===== src/rtl/fifo_rd_stream_pkg.sv =====
// Shared definitions for the fifo_rd_stream drain stage.
//   DATA_W_DEF  : default data width, matches the upstream FIFO word
//   PKT_LEN_DEF : default number of beats per packet
//   CNT_W_DEF   : default width of the popped-word counter
//   BUF_DEPTH   : entries in the read-latency buffer
//   OCC_W       : width of an occupancy count 0..BUF_DEPTH
package fifo_rd_stream_pkg;

  localparam int DATA_W_DEF  = 3;
  localparam int PKT_LEN_DEF = 4;
  localparam int CNT_W_DEF   = 8;
  localparam int BUF_DEPTH   = 2;
  localparam int OCC_W       = $clog2(BUF_DEPTH + 1);

  // Width of a beat counter for packets of len beats; at least one bit so
  // a single-beat packet still has a legal (always-zero) counter.
  function automatic int beat_width(input int len);
    return (len > 1) ? $clog2(len) : 1;
  endfunction

endpackage


===== src/rtl/stream_buf2.sv =====
// Two-entry circular buffer that absorbs the FIFO's registered read latency.
// Ports:
//   clk, rst        : clock, asynchronous active-low reset
//   wr_en, wr_data  : store one word at the write pointer
//   pop             : retire the word at the read pointer
//   occ             : current occupancy (0..2)
//   rd_data         : word at the read pointer (head of the stream)
// The caller guarantees no write when full unless a pop happens in the same
// cycle, and no pop when empty.
module stream_buf2
  import fifo_rd_stream_pkg::*;
#(
  parameter int DATA_W = DATA_W_DEF
) (
  input  logic              clk,
  input  logic              rst,
  input  logic              wr_en,
  input  logic [DATA_W-1:0] wr_data,
  input  logic              pop,
  output logic [OCC_W-1:0]  occ,
  output logic [DATA_W-1:0] rd_data
);

  logic [DATA_W-1:0] mem_q [BUF_DEPTH];
  logic [DATA_W-1:0] mem_d [BUF_DEPTH];
  logic              wr_ptr_q, wr_ptr_d;
  logic              rd_ptr_q, rd_ptr_d;
  logic [OCC_W-1:0]  occ_q, occ_d;

  always_comb begin
    // NOTE: every variable gets a default first so no path leaves it
    // unassigned; that is what keeps this block from inferring latches.
    mem_d    = mem_q;
    wr_ptr_d = wr_ptr_q;
    rd_ptr_d = rd_ptr_q;
    if (wr_en) begin
      mem_d[wr_ptr_q] = wr_data;
      wr_ptr_d        = ~wr_ptr_q;
    end
    if (pop) begin
      rd_ptr_d = ~rd_ptr_q;
    end
    // Simultaneous write and pop leaves occupancy unchanged.
    occ_d = occ_q + OCC_W'(wr_en) - OCC_W'(pop);
  end

  // NOTE: state registers use non-blocking assignments so every flop samples
  // pre-edge values; the combinational block above uses blocking ones.
  always_ff @(posedge clk or negedge rst) begin
    if (!rst) begin
      wr_ptr_q <= 1'b0;
      rd_ptr_q <= 1'b0;
      occ_q    <= '0;
      // NOTE: the storage is reset too, so m_data reads 0 out of reset instead
      // of stale contents; it is only two words, so a plain register array.
      for (int i = 0; i < BUF_DEPTH; i++) begin
        mem_q[i] <= '0;
      end
    end else begin
      wr_ptr_q <= wr_ptr_d;
      rd_ptr_q <= rd_ptr_d;
      occ_q    <= occ_d;
      mem_q    <= mem_d;
    end
  end

  assign occ     = occ_q;
  assign rd_data = mem_q[rd_ptr_q];

endmodule


===== src/rtl/fifo_rd_stream.sv =====
// Drain stage between sync_FIFO and a valid/ready stream consumer.
// Issues FIFO read strobes only when the word can be guaranteed a slot,
// buffers the one-cycle read latency, and flags every PKT_LEN-th beat.
// Ports:
//   clk, rst     : clock, asynchronous active-low reset
//   enable       : permits new FIFO reads (in-flight words always drain)
//   fifo_empty   : FIFO empty flag
//   fifo_data    : FIFO read data, valid the cycle after fifo_r_en
//   fifo_r_en    : FIFO read strobe
//   m_data/m_valid/m_ready/m_last : output stream
//   busy         : a word is in flight or buffered
//   pop_cnt      : words read from the FIFO, wrapping
module fifo_rd_stream
  import fifo_rd_stream_pkg::*;
#(
  parameter int DATA_W  = DATA_W_DEF,
  parameter int PKT_LEN = PKT_LEN_DEF,
  parameter int CNT_W   = CNT_W_DEF
) (
  input  logic              clk,
  input  logic              rst,
  input  logic              enable,
  input  logic              fifo_empty,
  input  logic [DATA_W-1:0] fifo_data,
  output logic              fifo_r_en,
  output logic [DATA_W-1:0] m_data,
  output logic              m_valid,
  input  logic              m_ready,
  output logic              m_last,
  output logic              busy,
  output logic [CNT_W-1:0]  pop_cnt
);

  localparam int BEAT_W = beat_width(PKT_LEN);
  localparam logic [BEAT_W-1:0] LAST_BEAT = BEAT_W'(PKT_LEN - 1);

  logic              infl_q, infl_d;
  logic [BEAT_W-1:0] beat_cnt_q, beat_cnt_d;
  logic [CNT_W-1:0]  pop_cnt_q, pop_cnt_d;
  logic [OCC_W-1:0]  occ;
  logic              pop;
  logic [OCC_W:0]    committed;

  stream_buf2 #(
    .DATA_W (DATA_W)
  ) u_buf (
    .clk     (clk),
    .rst     (rst),
    .wr_en   (infl_q),
    .wr_data (fifo_data),
    .pop     (pop),
    .occ     (occ),
    .rd_data (m_data)
  );

  assign m_valid = (occ != '0);
  assign pop     = m_valid & m_ready;

  // Slots already spoken for after this cycle's pop. A pop only happens with
  // occ >= 1, so the subtraction cannot underflow. Counting the pop here is
  // what lets a read issue in the same cycle a slot frees up (full rate).
  assign committed = {1'b0, occ} + (OCC_W + 1)'(infl_q) - (OCC_W + 1)'(pop);
  assign fifo_r_en = enable & ~fifo_empty & (committed < (OCC_W + 1)'(BUF_DEPTH));

  assign m_last  = m_valid & (beat_cnt_q == LAST_BEAT);
  assign busy    = infl_q | m_valid;
  assign pop_cnt = pop_cnt_q;

  always_comb begin
    infl_d     = fifo_r_en;
    beat_cnt_d = beat_cnt_q;
    pop_cnt_d  = pop_cnt_q + CNT_W'(fifo_r_en);
    if (pop) begin
      beat_cnt_d = (beat_cnt_q == LAST_BEAT) ? '0 : beat_cnt_q + 1'b1;
    end
  end

  always_ff @(posedge clk or negedge rst) begin
    if (!rst) begin
      infl_q     <= 1'b0;
      beat_cnt_q <= '0;
      pop_cnt_q  <= '0;
    end else begin
      infl_q     <= infl_d;
      beat_cnt_q <= beat_cnt_d;
      pop_cnt_q  <= pop_cnt_d;
    end
  end

endmodule


===== config.mk =====
export PLATFORM = asap7
export DESIGN_NAME = fifo_rd_stream
export DESIGN_NICKNAME = d
export VERILOG_FILES = /design/src/rtl/fifo_rd_stream_pkg.sv /design/src/rtl/stream_buf2.sv /design/src/rtl/fifo_rd_stream.sv
export SDC_FILE = /design/constraint.sdc
export NUM_CORES = 1
export LEC_CHECK = 0
export ABC_AREA = 0
export ABC_CLOCK_PERIOD_IN_PS = 490
export BUFFER_PORTS_ARGS = -buffer_cell BUFx2_ASAP7_75t_R
export CELL_PAD_IN_SITES_DETAIL_PLACEMENT = 1
export CELL_PAD_IN_SITES_GLOBAL_PLACEMENT = 2
export CORE_UTILIZATION = 40
export CORNER = BC
export CTS_CLUSTER_SIZE = 16
export DETAILED_ROUTE_END_ITERATION = 12
export HOLD_SLACK_MARGIN = 12.0
export PLACE_DENSITY = 0.95
export SLEW_MARGIN = 30
export SYNTH_ARGS = -nofsm -noshare
export SYNTH_HDL_FRONTEND = slang
export SYNTH_SLANG_ARGS = --single-unit

===== constraint.sdc =====
# times in ps, capacitances in fF
create_clock -name clk -period 490 [get_ports clk]
set_input_delay 49 -clock clk [delete_from_list [all_inputs] [get_ports clk]]
set_output_delay 49 -clock clk [all_outputs]
set_load 1 [all_outputs]

Word level (Yosys, flattened, before mapping)
Index checks and enable logic that the tools add are counted.

storage, ports and cells
  bits in registers = 21
  bits in latches = 0
  RAM bits = 0
  bits in read-only memories = 0
  input bits = 8
  output and inout bits = 15
  word-level logic and storage cells = 38
  memories kept = 0

operators by class
  add/sub/neg operators = 6
  $mul = 0
  div/mod/pow operators = 0
  order comparisons = 4
  eq/ne operators = 1
  shifts and indexed selects = 0
  multiplexer cells = 7
  bitwise operators = 10
  reductions and logical operators = 2

operators with widths
  operator             count
  $mux 3               4
  $add 8x1->8          1
  $bwmux 6             1
  $and 1x1->1          4
  $ge 2x2->1 const B   2
  $not 1->2            2
  $add 2x1->3          1
  $demux 3 s1          1
  $lt 3x2->1 const B   1
  $not 1->1            3
  $sub 3x1->3          1
  $add 2x1->2          1
  $add 2x1->2 const B  1
  $eq 2x2->1 const B   1
  $lt 2x1->1 const B   1
  $mux 2               1
  $reduce_bool 2->1    1
  $sub 2x1->2          1
  $logic_and 1x1->1    1
  $or 1x1->1           1

Depth between registers and ports, before layout
Gate-level depths: netlist of the first run.

  depth after elaboration = 6
  gate-level depth with buffers = 4
  mapped depth without buffers = 4

By module
Synthesis of the first run repeated with hierarchy kept, for this count alone.

second synthesis, totals
  cells, all modules = 106
  area, all modules = 16.125 um^2

modules (own cells, without submodules)
  module          instances  cells each  area an instance (um^2)
  fifo_rd_stream  1          55          8.296
  stream_buf2     1          51          7.829

Least setup slack after synthesis of the first run
No wires, ideal clock.

  path type = register to output
  from = reg infl_q
  to = out fifo_r_en
  data arrival time = 122.2 ps
  data required time = 441.0 ps
  setup slack = 318.8 ps
  stages on the path, launching flop included = 4
  path buffers = 0
  cell sequence = DFFASRHQNx1 -> OA21x2 -> AOI21x1 -> NOR2x2

between the ends
  cells in the longest elaborated chain, start to end = 4

RTL lines
  what                      RTL line              RTL
  start: declaration        fifo_rd_stream.sv:37  logic infl_q, infl_d;
  start signal: assignment  fifo_rd_stream.sv:84  infl_q <= infl_d;
  $add 2x1->3               fifo_rd_stream.sv:62  assign committed = {1'b0, occ} + (OCC_W + 1)'(infl_q) - (OCC_W + 1)'(pop);
  $sub 3x1->3               fifo_rd_stream.sv:62
  $lt 3x2->1                fifo_rd_stream.sv:63  assign fifo_r_en = enable & ~fifo_empty & (committed < (OCC_W + 1)'(BUF_DEPTH));
  $and 1x1->1               fifo_rd_stream.sv:63
  end: declaration          fifo_rd_stream.sv:25  output logic fifo_r_en,

No other way between the ends.

Worst setup path after layout of the first run
Ends and elaborated chain as after synthesis.

==> results.txt, run 1 <==
The run finished with clean final reports. Of all nets on the critical path, the largest fanout is 9. The worst register-to-register path begins at infl_q. The setup TNS after final layout came out at 0 ps. The critical path data required time is 441 ps. The average footprint of a synthesized cell is 0.154 um^2.

The routed length per placed instance came out at 1.34 um. STA puts the critical path data arrival time at 187 ps. Between clock sinks in the finished design, the worst skew comes to 2.92 ps. The count of yosys warnings during synthesis came out at 1. The most instantiated flip-flop cell in the synthesis netlist is DFFASRHQNx1_ASAP7_75t_R.

The tree is rooted in a BUFx2_ASAP7_75t_R. The path type of the worst min-delay path is input port to asynchronous set/reset pin. The measured slew at the worst slew-check pin came out at 70.0 ps. The buffers inserted during post-CTS setup optimization is 0. The start-to-end type of the worst setup path is flop to primary output.

The count of unique library cells instantiated by Yosys came out at 22. Setup violations remaining at the end of the flow were counted as 0. The clock power share is 13.9%.

The max-slew violation count is 0. The internal portion of the total power is 0.000205 W. The slowest stage of the critical path belongs to the cell DFFASRHQNx1_ASAP7_75t_R. The number of placed instances, taps included is 185. The TritonCTS clock tree is done. The number of levels the H-tree was split into came out at 1. The worst path uses 48.1% of the clock period. The cell area that synthesis handed to floorplanning was 15.6 um^2. STA classifies the critical path startpoint as a flop.

The total area inside the core boundary comes to 36.9 um^2. The starting utilization of the core area is 42.2%. VDD sags by at most 2.90 mV. The number of nets in the layout came out at 154. Summed over all cells, the static leakage comes to 9.75 nW. The vertical die dimension is 8.24 um. The power per cell area came out at 15300 nW/um^2.

The final weighted congestion in routability-driven placement is 0.489. The power share of the sequential group came out at 43.8%. The total global-route track usage came out at 4.95%. The placed wire-length estimate after detailed placement came out at 202 um. The first-pass iteration count of the detailed router is 2. 0 antenna diodes ended up in the layout. The via density per instance is 5.01. After clock tree synthesis, the clock-pin slew on the worst setup and hold paths is 25 ps. The area overhead of the layout relative to synthesis came out at 26.1%.

The critical path startpoint is infl_q. The standard-cell row count came out at 22. In this run the horizontal extent of the chip is 8.24 um. The net switching power is 0.0000957 W. Port buffering added 22 buffers. The pin count of the biggest net entering global routing came out at 22.

The worst slew margin relative to its limit is 78.1%. The critical path's largest stage delay is 61 ps. The logic depth of the worst register-to-register path is 4.

The residual overflow from global routing is 0. The number of sinks handled by clock tree synthesis is 21. The I/O pin count came out at 23.

The final layout contains routed wiring with a total length of 253 um. In this run, the number of DRC markers left after iteration 0 of detailed routing was 9. The area of the die is 67.9 um^2. The first global-routing pass estimated 429 um of wire. Of the total power, combinational logic draws 42.3%. The setup slack of the most critical reg-to-reg path is 319 ps. The final instance count without filler cells came out at 189.

The number of synthesized register bits came out at 21. The number of instances in the synthesized netlist came out at 101. The worst setup path endpoint is fifo_r_en. The via count of the first global-routing pass came out at 1013.

The final routed DRC violation total is 0. The hold buffer count at cts came out at 0. Traced cell by cell, the critical path runs through OA21x2, AOI21x1, NOR2x2, BUFx2.

The number of inserted filler cells in the final layout is 267. The worst setup path is captured at a primary output. The max-capacitance violation count is 0. After layout, the minimum clock period comes to 236 ps. The antenna violation net count after detailed routing came out at 0. The proportion of layout cells with a drive suffix above 1 is 38.6%. The part of the Yosys area used for sequential elements came out at 51.1%.

The final route contains 946 vias. The fraction of registers with async set/reset came out at 100%. The total of cells resized after clock tree synthesis is 0.

The number of clock buffers inserted by TritonCTS is 3. The clock passes through at most 2 buffers. The hold violation count in the final report is 0.

Setup repair after global routing left no endpoint under its margin. The end of the worst register-to-register path is pop_cnt[3]. The insertion delay of the later-clocked pin in the worst-skew pair came out at 34 ps. In this run switching power makes up 31.8% of total power. The maximum clock rate came out at 4240 MHz.
state kept, by name, indices dropped and copies added, names as in the netlist:
register / cells
beat_cnt_q: 2
u_buf.occ: 2
u_buf.mem_q: 6
u_buf.wr_ptr_q: 1
infl_q: 1
pop_cnt: 8
u_buf.rd_ptr_q: 1
power groups by stage:
stage                     clock [W]  combinational (W)  sequential [W]
after floorplan                   0           0.000103        0.000126
after global placement            0           0.000126        0.000132
after detailed placement          0           0.000129        0.000134
after CTS                 0.0000429           0.000129        0.000132
after global routing      0.0000443           0.000133        0.000134
final                     0.0000418           0.000127        0.000132
critical path, delay by kind of cell (launching register included):
kind | cells | cell delay (ps)
DFF | 1 | 61
and+or+nand+nor | 1 | 18
buffers and inverters | 1 | 18
AOI/OAI and AO/OA | 2 | 56
synth_stat cells, types with 2 or more instances:
library cell             count  area (um^2)
INVx1_ASAP7_75t_R           18        0.787
XNOR2x2_ASAP7_75t_R          9         1.44
AND3x1_ASAP7_75t_R           3        0.262
OR3x1_ASAP7_75t_R            5        0.437
XNOR2x1_ASAP7_75t_R          3        0.525
OR4x1_ASAP7_75t_R            2        0.204
DFFASRHQNx1_ASAP7_75t_R     21         7.96
BUFx2_ASAP7_75t_R            2        0.146
OA21x2_ASAP7_75t_R          11         1.12
NAND2x1_ASAP7_75t_R         11        0.962
OR2x2_ASAP7_75t_R            4        0.350
AND2x2_ASAP7_75t_R           2        0.175
worst min-delay path by stage:
stage / startpoint / slack (ps) / cells after the start / to
after floorplan: rst / 32 / 0 / beat_cnt_q[0]
final: rst / 19 / 1 / pop_cnt[0]
after CTS: rst / 20 / 1 / pop_cnt[1]
after detailed placement: pop_cnt[7] / 43 / 2 / pop_cnt[7]
after global routing: rst / 20 / 1 / pop_cnt[0]
after global placement: pop_cnt[7] / 42 / 2 / pop_cnt[7]
cell families (layout without fill, tap and decap cells):
kind of cell | count (synthesis) | after routing | share of synthesized area [%]
buffers and inverters | 20 | 44 | 5.99
and+or+nand+nor | 33 | 33 | 20.4
xor gates and xnor gates | 13 | 13 | 13.7
other | 1 | 21 | 0.281
AOI/OAI and AO/OA | 13 | 13 | 8.52
DFF | 21 | 21 | 51.1
cells in the final DEF, fill, tap and decap left out:
cell / netlist / final
BUFx12_ASAP7_75t_R: 0 / 1
NOR3x1_ASAP7_75t_R: 1 / 1
AND2x2_ASAP7_75t_R: 2 / 2
NAND2x1_ASAP7_75t_R: 11 / 11
NOR2x1_ASAP7_75t_R: 1 / 1
AOI21x1_ASAP7_75t_R: 1 / 1
XOR2x2_ASAP7_75t_R: 1 / 1
OR3x2_ASAP7_75t_R: 1 / 1
OR5x1_ASAP7_75t_R: 1 / 1
AND3x1_ASAP7_75t_R: 3 / 3
OA21x2_ASAP7_75t_R: 11 / 11
NOR2x2_ASAP7_75t_R: 1 / 1
XNOR2x2_ASAP7_75t_R: 9 / 9
TIEHIx1_ASAP7_75t_R: 1 / 21
BUFx2_ASAP7_75t_R: 2 / 25
OR3x1_ASAP7_75t_R: 5 / 5
OR4x1_ASAP7_75t_R: 2 / 2
INVx1_ASAP7_75t_R: 18 / 18
OR2x2_ASAP7_75t_R: 4 / 4
AO21x1_ASAP7_75t_R: 1 / 1
DFFASRHQNx1_ASAP7_75t_R: 21 / 21
OR2x6_ASAP7_75t_R: 1 / 1
XNOR2x1_ASAP7_75t_R: 3 / 3
metal layers:
layer | up-vias | track usage [%] | routed length [um]
M7 | - | 0 | 0
M6 | 0 | 0 | 0
M5 | 0 | 1.74 | 8
M4 | 11 | 1.78 | 18
M3 | 37 | 9.81 | 130
M2 | 524 | 10.9 | 95
M1 | 374 | - | -
final cells by class:
type | instances | area (um^2) | share of cell area, %
timing repair buffer | 22 | 1.60 | 8.17
inverter | 18 | 0.787 | 4.01
clock buffer | 4 | 0.452 | 2.30
tap | 44 | 1.28 | 6.53
sequential | 21 | 7.96 | 40.5
multi-input combinational | 59 | 6.63 | 33.8
tie | 21 | 0.919 | 4.68
metrics by stage:
| stage | setup WS (ps) | hold WS, ps | power (W) | util (%) | area (um^2) |
|---|---|---|---|---|---|
| after floorplan | 319 | 32.1 | 0.000229 | - | 16.4 |
| after global placement | 290 | 41.9 | 0.000259 | 52.0 | 19.2 |
| after detailed placement | 289 | 42.5 | 0.000262 | 52.0 | 19.2 |
| after CTS | 253 | 20.0 | 0.000304 | 53.2 | 19.6 |
| after global routing | 244 | 20.5 | 0.000311 | 53.2 | 19.6 |
| final | 254 | 19.1 | 0.000301 | 53.2 | 19.6 |
Power figures use the tool's default switching activity.
==> run 2, diff against run 1 <==
- ABC_CLOCK_PERIOD_IN_PS: 490 -> 245
- CORE_UTILIZATION: 40 -> 37
- PLACE_DENSITY: 0.95 -> 0.91
- clock period: 490 -> 245 ps (I/O delays scaled with it)
==> run 2 against run 1 <==
Against the previous run:
- worst hold slack got worse by 5.1 ps
- sequential share of layout area decreased by 1.0 points
- register-to-register slack got worse by 250 ps
- via count decreased by 0.32%
- power increased by 100%
- highest routed layer unchanged
- sequential cell count unchanged
- non-clock buffer count increased by 6
- wire length increased by 3.2%
- critical path type unchanged
- critical path depth unchanged
==> results.txt, run 2 (same netlist as run 1, synthesis figures left out) <==
The post-placement setup slack was 72.3 ps (was 289 ps). The via density per instance was 4.79 (was 5.01). The measured slew at the worst slew-check pin is 68.2 ps (was 70.0 ps). The starting utilization of the core area was 39.0% (was 42.2%). The count of buffers inserted at the top-level ports was 22 (unchanged).

The number of placed instances, taps included was 187 (was 185). Result of the run: finished clean (unchanged). The total of cells resized after clock tree synthesis is 0 (unchanged). The slack of the critical path is 31.7 ps (was 254 ps).

The global routing M4 resource utilization is 2.32% (was 1.78%). The insertion delay of the later-clocked pin in the worst-skew pair came to 35 ps (was 34 ps). The critical path buffer and inverter count is 1 (unchanged). The I/O pin count came out at 23 (unchanged).

The total power draw is 0.000602 W (was 0.000301 W). The vertical die dimension came out at 8.49 um (was 8.24 um). The number of nets in the layout came out at 160 (was 154).

Commonest cells after routing, fill and taps aside: BUFx2_ASAP7_75t_R (31), DFFASRHQNx1_ASAP7_75t_R (21), TIEHIx1_ASAP7_75t_R (21) (was BUFx2_ASAP7_75t_R (25), DFFASRHQNx1_ASAP7_75t_R (21), TIEHIx1_ASAP7_75t_R (21)). The worst slew margin relative to its limit was 78.7% (was 78.1%). The area overhead of the layout relative to synthesis is 29.3% (was 26.1%).

The power per cell area was 29900 nW/um^2 (was 15300 nW/um^2). The residual overflow from global routing is 0 (unchanged). The area of the die came out at 72.0 um^2 (was 67.9 um^2). The violation count after the first detailed-routing iteration came to 19 (was 9).

CP cell instances: OA21x2, AOI21x1, NOR2x2, BUFx2 (unchanged). The final instance count without filler cells was 197 (was 189). The largest fanout on the critical path came out at 9 (unchanged).

The max-capacitance violation count is 0 (unchanged). The buffers inserted during post-CTS setup optimization is 0 (unchanged). The top cell family by delay on the critical path is flip-flops (unchanged). The cell at the root of the clock tree was BUFx2_ASAP7_75t_R (unchanged). The most congested layer reported by global routing is M3 (was M2). The worst-path cell with the longest stage delay is DFFASRHQNx1_ASAP7_75t_R (unchanged).

The via count of the first global-routing pass came out at 1041 (was 1013). The total routed wirelength is 261 um (was 253 um). The die width is 8.49 um (was 8.24 um). The area of the core came to 39.9 um^2 (was 36.9 um^2). The hold violation count in the final report came out at 0 (unchanged).

The start-to-end type of the worst setup path is flop to primary output (unchanged). The standard-cell row count came out at 23 (was 22). The TritonCTS clock tree is done (unchanged).

The number of sinks handled by clock tree synthesis is 21 (unchanged). The total global-route track usage is 4.96% (was 4.95%). The routed length per placed instance is 1.32 um (was 1.34 um).

For this run, the top clock speed supported by timing is 4690 MHz. The final weighted congestion in routability-driven placement is 0.488 (was 0.489). The register clock-pin slew on the reported worst setup and hold paths is 28 ps (was 25 ps).

The setup TNS after final layout is 0 ps (unchanged). The proportion of layout cells with a drive suffix above 1 is 41.1% (was 38.6%). The most common cell after layout, fill and taps aside is BUFx2_ASAP7_75t_R (unchanged). The placed instance area is 19.2 um^2 (about the same). Dividing the final minimum period by the clock period gives 87.1%. The pin count of the biggest net entering global routing is 22 (unchanged). The first-pass iteration count of the detailed router is 2 (unchanged). Counting I/O delays and the setup requirement, the final critical path takes 213 ps.

The M2 capacity usage during global routing is 9.45% (was 10.9%). The final routed DRC violation total came out at 0 (unchanged). The final number of setup-violating endpoints came out at 0 (unchanged). The maximum clock skew at final layout is 2.69 ps (was 2.92 ps).

The antenna violation net count after detailed routing came out at 0 (unchanged). The worst path arrival time came out at 189 ps (was 187 ps). The maximum count of clock buffers along a single path came out at 2 (unchanged). The via total after detailed routing came out at 943 (was 946). The sort of element at the start of the critical path is a flop (unchanged). The final instance area is 20.1 um^2 (was 19.6 um^2). The number of antenna repair diodes came out at 0 (unchanged). The maximum ir drop on the vdd rail is 5.75 mV (was 2.90 mV). The number of clock buffers inserted by TritonCTS is 3 (unchanged). The flip-flop count of the largest register, all copies and words added was 8 (unchanged). The critical path data required time is 221 ps (was 441 ps). The sort of element at the end of the critical path is a primary output (unchanged). Unrepaired setup endpoints after global routing: no (unchanged). The global-route wire length before repair is 450 um (was 429 um). The max-slew violation count is 0 (unchanged). The critical path's largest stage delay was 61 ps (about the same). The hold buffer count at cts is 6 (was 0).

The M3 global-route usage is 10.7% (was 9.81%). The number of levels the H-tree was split into is 1 (unchanged). The placed wire-length estimate after detailed placement came out at 202 um (about the same).

The static leakage is 10.0 nW (was 9.75 nW). The path type of the worst min-delay path is input port to flop (was input port to asynchronous set/reset pin).
==> run 2: layer usage <==
layer,wire length (um),vias up
M7,0,-
M6,0,0
M5,10,0
M4,22,12
M3,133,32
M2,94,514
M1,-,385
==> run 2: layout make-up <==
type                       instances  area [um^2]
sequential                        21         7.96
tap                               46         1.34
fill                             283         19.8
tie                               21        0.919
multi-input combinational         59         6.63
timing repair buffer              28         2.04
clock buffer                       4        0.452
inverter                          18        0.787
==> run 2: tightest hold or removal path: cells and delay by family <==
family                 cells  cell delay (ps)
buffers and inverters      2               23
AOI/OAI and AO/OA          1               16
==> run 2: worst paths after layout <==
path	startpoint	endpoint	slack, ps	depth (start not counted)
min in group asynchronous	rst	pop_cnt[4]	15	3
min reg2reg	pop_cnt[7]	pop_cnt[7]	42	2
max in group asynchronous	rst	beat_cnt_q[0]	211	3
max	infl_q	fifo_r_en	32	4
min	fifo_data[1]	u_buf.mem_q[4]	14	3
max reg2reg	infl_q	pop_cnt[3]	72	4
==> run 2: report_power, final <==
part           total [W]  switching [W]  internal, W
clock network  0.0000849      0.0000406    0.0000443
logic           0.000255      0.0000935     0.000162
registers       0.000262      0.0000567     0.000206
total           0.000602       0.000191     0.000412
==> run 2: through the flow <==
step | util [%] | hold slack, ps
detailed placement | 48.2 | 36.0
floorplan | - | 7.60
global route | 50.5 | 13.2
global placement | 48.2 | 35.8
finish | 50.5 | 14.0
CTS | 50.5 | 13.6
==> run 3, diff against run 2 <==
- ABC_AREA: 0 -> 1
- PLACE_DENSITY: 0.91 -> 0.9
==> run 3 against run 2 <==
Against the previous run:
- sequential cell count unchanged
- register-to-register slack barely moved
- clock skew increased by 0.71 ps
- final cell count rose by 2.5%
- combinational power increased by 23%
- wire length fell by 1.1%
- first-iteration DRC count fell by 79%
- core utilization decreased by 1.5 points
- die area up 3.4%
- fmax is 8.4% higher
- critical endpoint unchanged
- largest cell class unchanged
==> results.txt, run 3 <==
The flip-flop and latch area is 7.96 um^2 (unchanged). The total standard cell area after synthesis came out at 16.3 um^2 (was 15.6 um^2). The count of yosys warnings during synthesis was 1 (unchanged). The worst slew margin relative to its limit came to 78.1% (was 78.7%). The number of inserted filler cells in the final layout is 280 (was 283). The violation count after the first detailed-routing iteration is 4 (was 19).

The worst-path cell with the longest stage delay is DFFASRHQNx1_ASAP7_75t_R (unchanged). The cell at the root of the clock tree is BUFx2_ASAP7_75t_R (unchanged). The top cell type by total area after synthesis was DFFASRHQNx1_ASAP7_75t_R (unchanged). Commonest cells after routing, fill and taps aside: BUFx2_ASAP7_75t_R (30), DFFASRHQNx1_ASAP7_75t_R (21), TIEHIx1_ASAP7_75t_R (21) (was BUFx2_ASAP7_75t_R (31), DFFASRHQNx1_ASAP7_75t_R (21), TIEHIx1_ASAP7_75t_R (21)).

The share of Yosys cell area claimed by the top area cell type was 48.9% (was 51.1%). The number of clock buffers inserted by TritonCTS came out at 3 (unchanged). The global-route wire length before repair came out at 439 um (was 450 um). The most instantiated flip-flop cell in the synthesis netlist was DFFASRHQNx1_ASAP7_75t_R (unchanged). The final clock period utilization by the worst path is 80.3% (was 87.1%). The wire length on M3 came to 122 um (was 133 um).

The cell depth of the worst min-delay path came out at 3 (unchanged). Biggest area contributors in the synthesized netlist: DFFASRHQNx1_ASAP7_75t_R (49%), XOR2x2_ASAP7_75t_R (8.9%), NAND2x1_ASAP7_75t_R (5.4%) (was DFFASRHQNx1_ASAP7_75t_R (51%), XNOR2x2_ASAP7_75t_R (9.3%), OA21x2_ASAP7_75t_R (7.2%)). The vertical die dimension is 8.63 um (was 8.49 um).

The via density per instance is 4.85 (was 4.79). The count of buffers inserted at the top-level ports came out at 22 (unchanged). Commonest cells in the netlist: DFFASRHQNx1_ASAP7_75t_R (21), INVx1_ASAP7_75t_R (16), NAND2x1_ASAP7_75t_R (10) (was DFFASRHQNx1_ASAP7_75t_R (21), INVx1_ASAP7_75t_R (18), NAND2x1_ASAP7_75t_R (11), OA21x2_ASAP7_75t_R (11), XNOR2x2_ASAP7_75t_R (9)).

The final routed DRC violation total is 0 (unchanged). The proportion of layout cells with a drive suffix above 1 came to 39.0% (was 41.1%). The final instance area came out at 20.9 um^2 (was 20.1 um^2). The setup TNS after final layout came out at 0 ps (unchanged). The total global-route track usage is 4.54% (was 4.96%).

The I/O pin count is 23 (unchanged). The starting utilization of the core area is 38.1% (was 39.0%). The largest fanout on the critical path is 6 (was 9). The number of synthesized register bits came out at 21 (unchanged).

The path type of the worst min-delay path is input port to flop (unchanged). The residual overflow from global routing came to 0 (unchanged). The placed instance area came to 20.1 um^2 (was 19.2 um^2).

The slack of the critical path came out at 48.2 ps (was 31.7 ps). The via total after detailed routing is 979 (was 943). The maximum clock skew at final layout came to 3.40 ps (was 2.69 ps).

The register clock-pin slew on the reported worst setup and hold paths is 28 ps (about the same). The multi-input logic area is 7.25 um^2 (was 6.63 um^2). The insertion delay of the later-clocked pin in the worst-skew pair came out at 35 ps (about the same).

The sort of element at the end of the critical path is a primary output (unchanged). The total number of cells along the worst setup path is 5 (was 4). The final weighted congestion in routability-driven placement was 0.484 (was 0.488).

The maximum count of clock buffers along a single path is 2 (unchanged). The maximum ir drop on the vdd rail was 4.54 mV (was 5.75 mV). The number of nets in the layout is 163 (was 160). The routed length per placed instance is 1.28 um (was 1.32 um).

The die width is 8.63 um (was 8.49 um). The post-placement setup slack is 76.2 ps (was 72.3 ps). The standard-cell row count came out at 24 (was 23). The most common cell after layout, fill and taps aside was BUFx2_ASAP7_75t_R (unchanged). The measured slew at the worst slew-check pin was 70.2 ps (was 68.2 ps). The M2 wire length is 109 um (was 94 um). The average footprint of a synthesized cell was 0.156 um^2 (was 0.154 um^2). The number of antenna repair diodes is 0 (unchanged). The TritonCTS clock tree is done (unchanged).

The area of the core was 42.7 um^2 (was 39.9 um^2). The maximum clock rate was 5080 MHz (was 4690 MHz). The top cell family by delay on the critical path is flip-flops (unchanged). The start-to-end type of the worst setup path is flop to primary output (unchanged). The worst path arrival time came out at 172 ps (was 189 ps). The most numerous cell in the Yosys netlist is DFFASRHQNx1_ASAP7_75t_R (unchanged). The total power draw came to 0.000658 W (was 0.000602 W). The logic depth of the worst register-to-register path came out at 7 (was 4).

The number of levels the H-tree was split into is 1 (unchanged). The critical path data required time is 221 ps (about the same). Unrepaired setup endpoints after global routing: no (unchanged). The area overhead of the layout relative to synthesis is 28.4% (was 29.3%). Result of the run: finished clean (unchanged). The total of cells resized after clock tree synthesis came out at 0 (unchanged). The max-slew violation count was 0 (unchanged).

The critical path's largest stage delay is 55 ps (was 61 ps). The number of instances in the synthesized netlist came out at 104 (was 101). The antenna violation net count after detailed routing came out at 0 (unchanged). The fraction of registers with async set/reset is 100% (unchanged). The M4 wire length is 18 um (was 22 um). The area of the die is 74.5 um^2 (was 72.0 um^2). The pin count of the biggest net entering global routing came out at 22 (unchanged). The placed wire-length estimate after detailed placement came out at 206 um (was 202 um). The part of the Yosys area used for sequential elements came out at 48.9% (was 51.1%). The clock period minus final worst setup slack came out at 197 ps (was 213 ps).

CP cell instances: INVx2, NAND2x2, AOI21x1, NOR3x2, BUFx2 (was OA21x2, AOI21x1, NOR2x2, BUFx2). The hold violation count in the final report is 0 (unchanged). The count of unique library cells instantiated by Yosys is 20 (was 22). The via count of the first global-routing pass came out at 1014 (was 1041).

The total routed wirelength was 258 um (was 261 um). The flip-flop count of the largest register, all copies and words added came out at 8 (unchanged). The final number of setup-violating endpoints is 0 (unchanged). The sort of element at the start of the critical path is a flop (unchanged).

The first-pass iteration count of the detailed router is 3 (was 2). The power per cell area is 31500 nW/um^2 (was 29900 nW/um^2). The critical path buffer and inverter count is 2 (was 1).

The static leakage came out at 10.2 nW (was 10.0 nW). The max-capacitance violation count is 0 (unchanged). The number of sinks handled by clock tree synthesis came out at 21 (unchanged). The top metal layer carrying routed signals is M5 (unchanged).
[run 3: changes by cell type after synthesis, moves of 4 or more]
cell / delta
XNOR2x2_ASAP7_75t_R: -9
NOR2x1_ASAP7_75t_R: +8
XOR2x2_ASAP7_75t_R: +8
AOI21x1_ASAP7_75t_R: +6
OR3x1_ASAP7_75t_R: -5
OA21x2_ASAP7_75t_R: -4
[run 3: where the power goes]
group / internal, W / switching [W]
registers: 0.000211 / 0.0000495
clock network: 0.0000443 / 0.0000403
logic: 0.000168 / 0.000146
[run 3: stage by stage]
step / utilization [%] / std cells / hold slack, ps
floorplan: - / 124 / 7.60
global placement: 47.0 / 193 / 35.7
detailed placement: 47.0 / 193 / 35.7
CTS: 48.9 / 202 / 14.0
global route: 48.9 / 202 / 13.1
finish: 48.9 / 202 / 14.7
[run 3: layer usage]
layer	vias up	GRT usage (%)
M7	-	0
M6	0	0
M5	0	1.71
M4	10	1.69
M3	34	8.89
M2	550	9.90
M1	385	-
[run 3: logic make-up after synthesis]
| family | Yosys count | synth area share (%) |
|---|---|---|
| compound gates | 14 | 9.41 |
| xor+xnor | 12 | 12.1 |
| buf+inv | 21 | 6.27 |
| flops | 21 | 48.9 |
| other cells | 1 | 0.269 |
| simple gates | 35 | 23.0 |
[run 3: worst paths after layout]
path | from | endpoint | slack (ps)
worst max-delay path | u_buf.occ[0] | fifo_r_en | 48
worst min-delay path | fifo_data[1] | u_buf.mem_q[1] | 15
worst max register to register | u_buf.occ[0] | pop_cnt[7] | 73
worst min register to register | pop_cnt[5] | pop_cnt[5] | 45
max in group asynchronous | rst | pop_cnt[5] | 210
min in group asynchronous | rst | u_buf.mem_q[1] | 16
[run 3: repair_timing]
| item | 4_1_cts | 5_1_grt |
|---|---|---|
| setup buffers | 0 | 0 |
| hold endpoints to repair | 27 | 0 |
| hold buffers | 5 | 0 |
[run 3: layout make-up]
cell class	count	share of cell area [%]
sequential	21	38.1
multi-input combinational	61	34.7
timing repair buffer	27	9.42
tap	48	6.70
inverter	20	4.54
tie	21	4.40
clock buffer	4	2.16
[run 3: worst reg2reg max path, stage delays in order (launching register included)]
cell and delay [ps]:
DFFASRHQNx1_ASAP7_75t_R 55, INVx2_ASAP7_75t_R 14, NAND2x2_ASAP7_75t_R 9, AOI21x1_ASAP7_75t_R 17
NOR3x2_ASAP7_75t_R 23, NAND3x2_ASAP7_75t_R 20, NOR3x1_ASAP7_75t_R 13, NOR2x1_ASAP7_75t_R 9
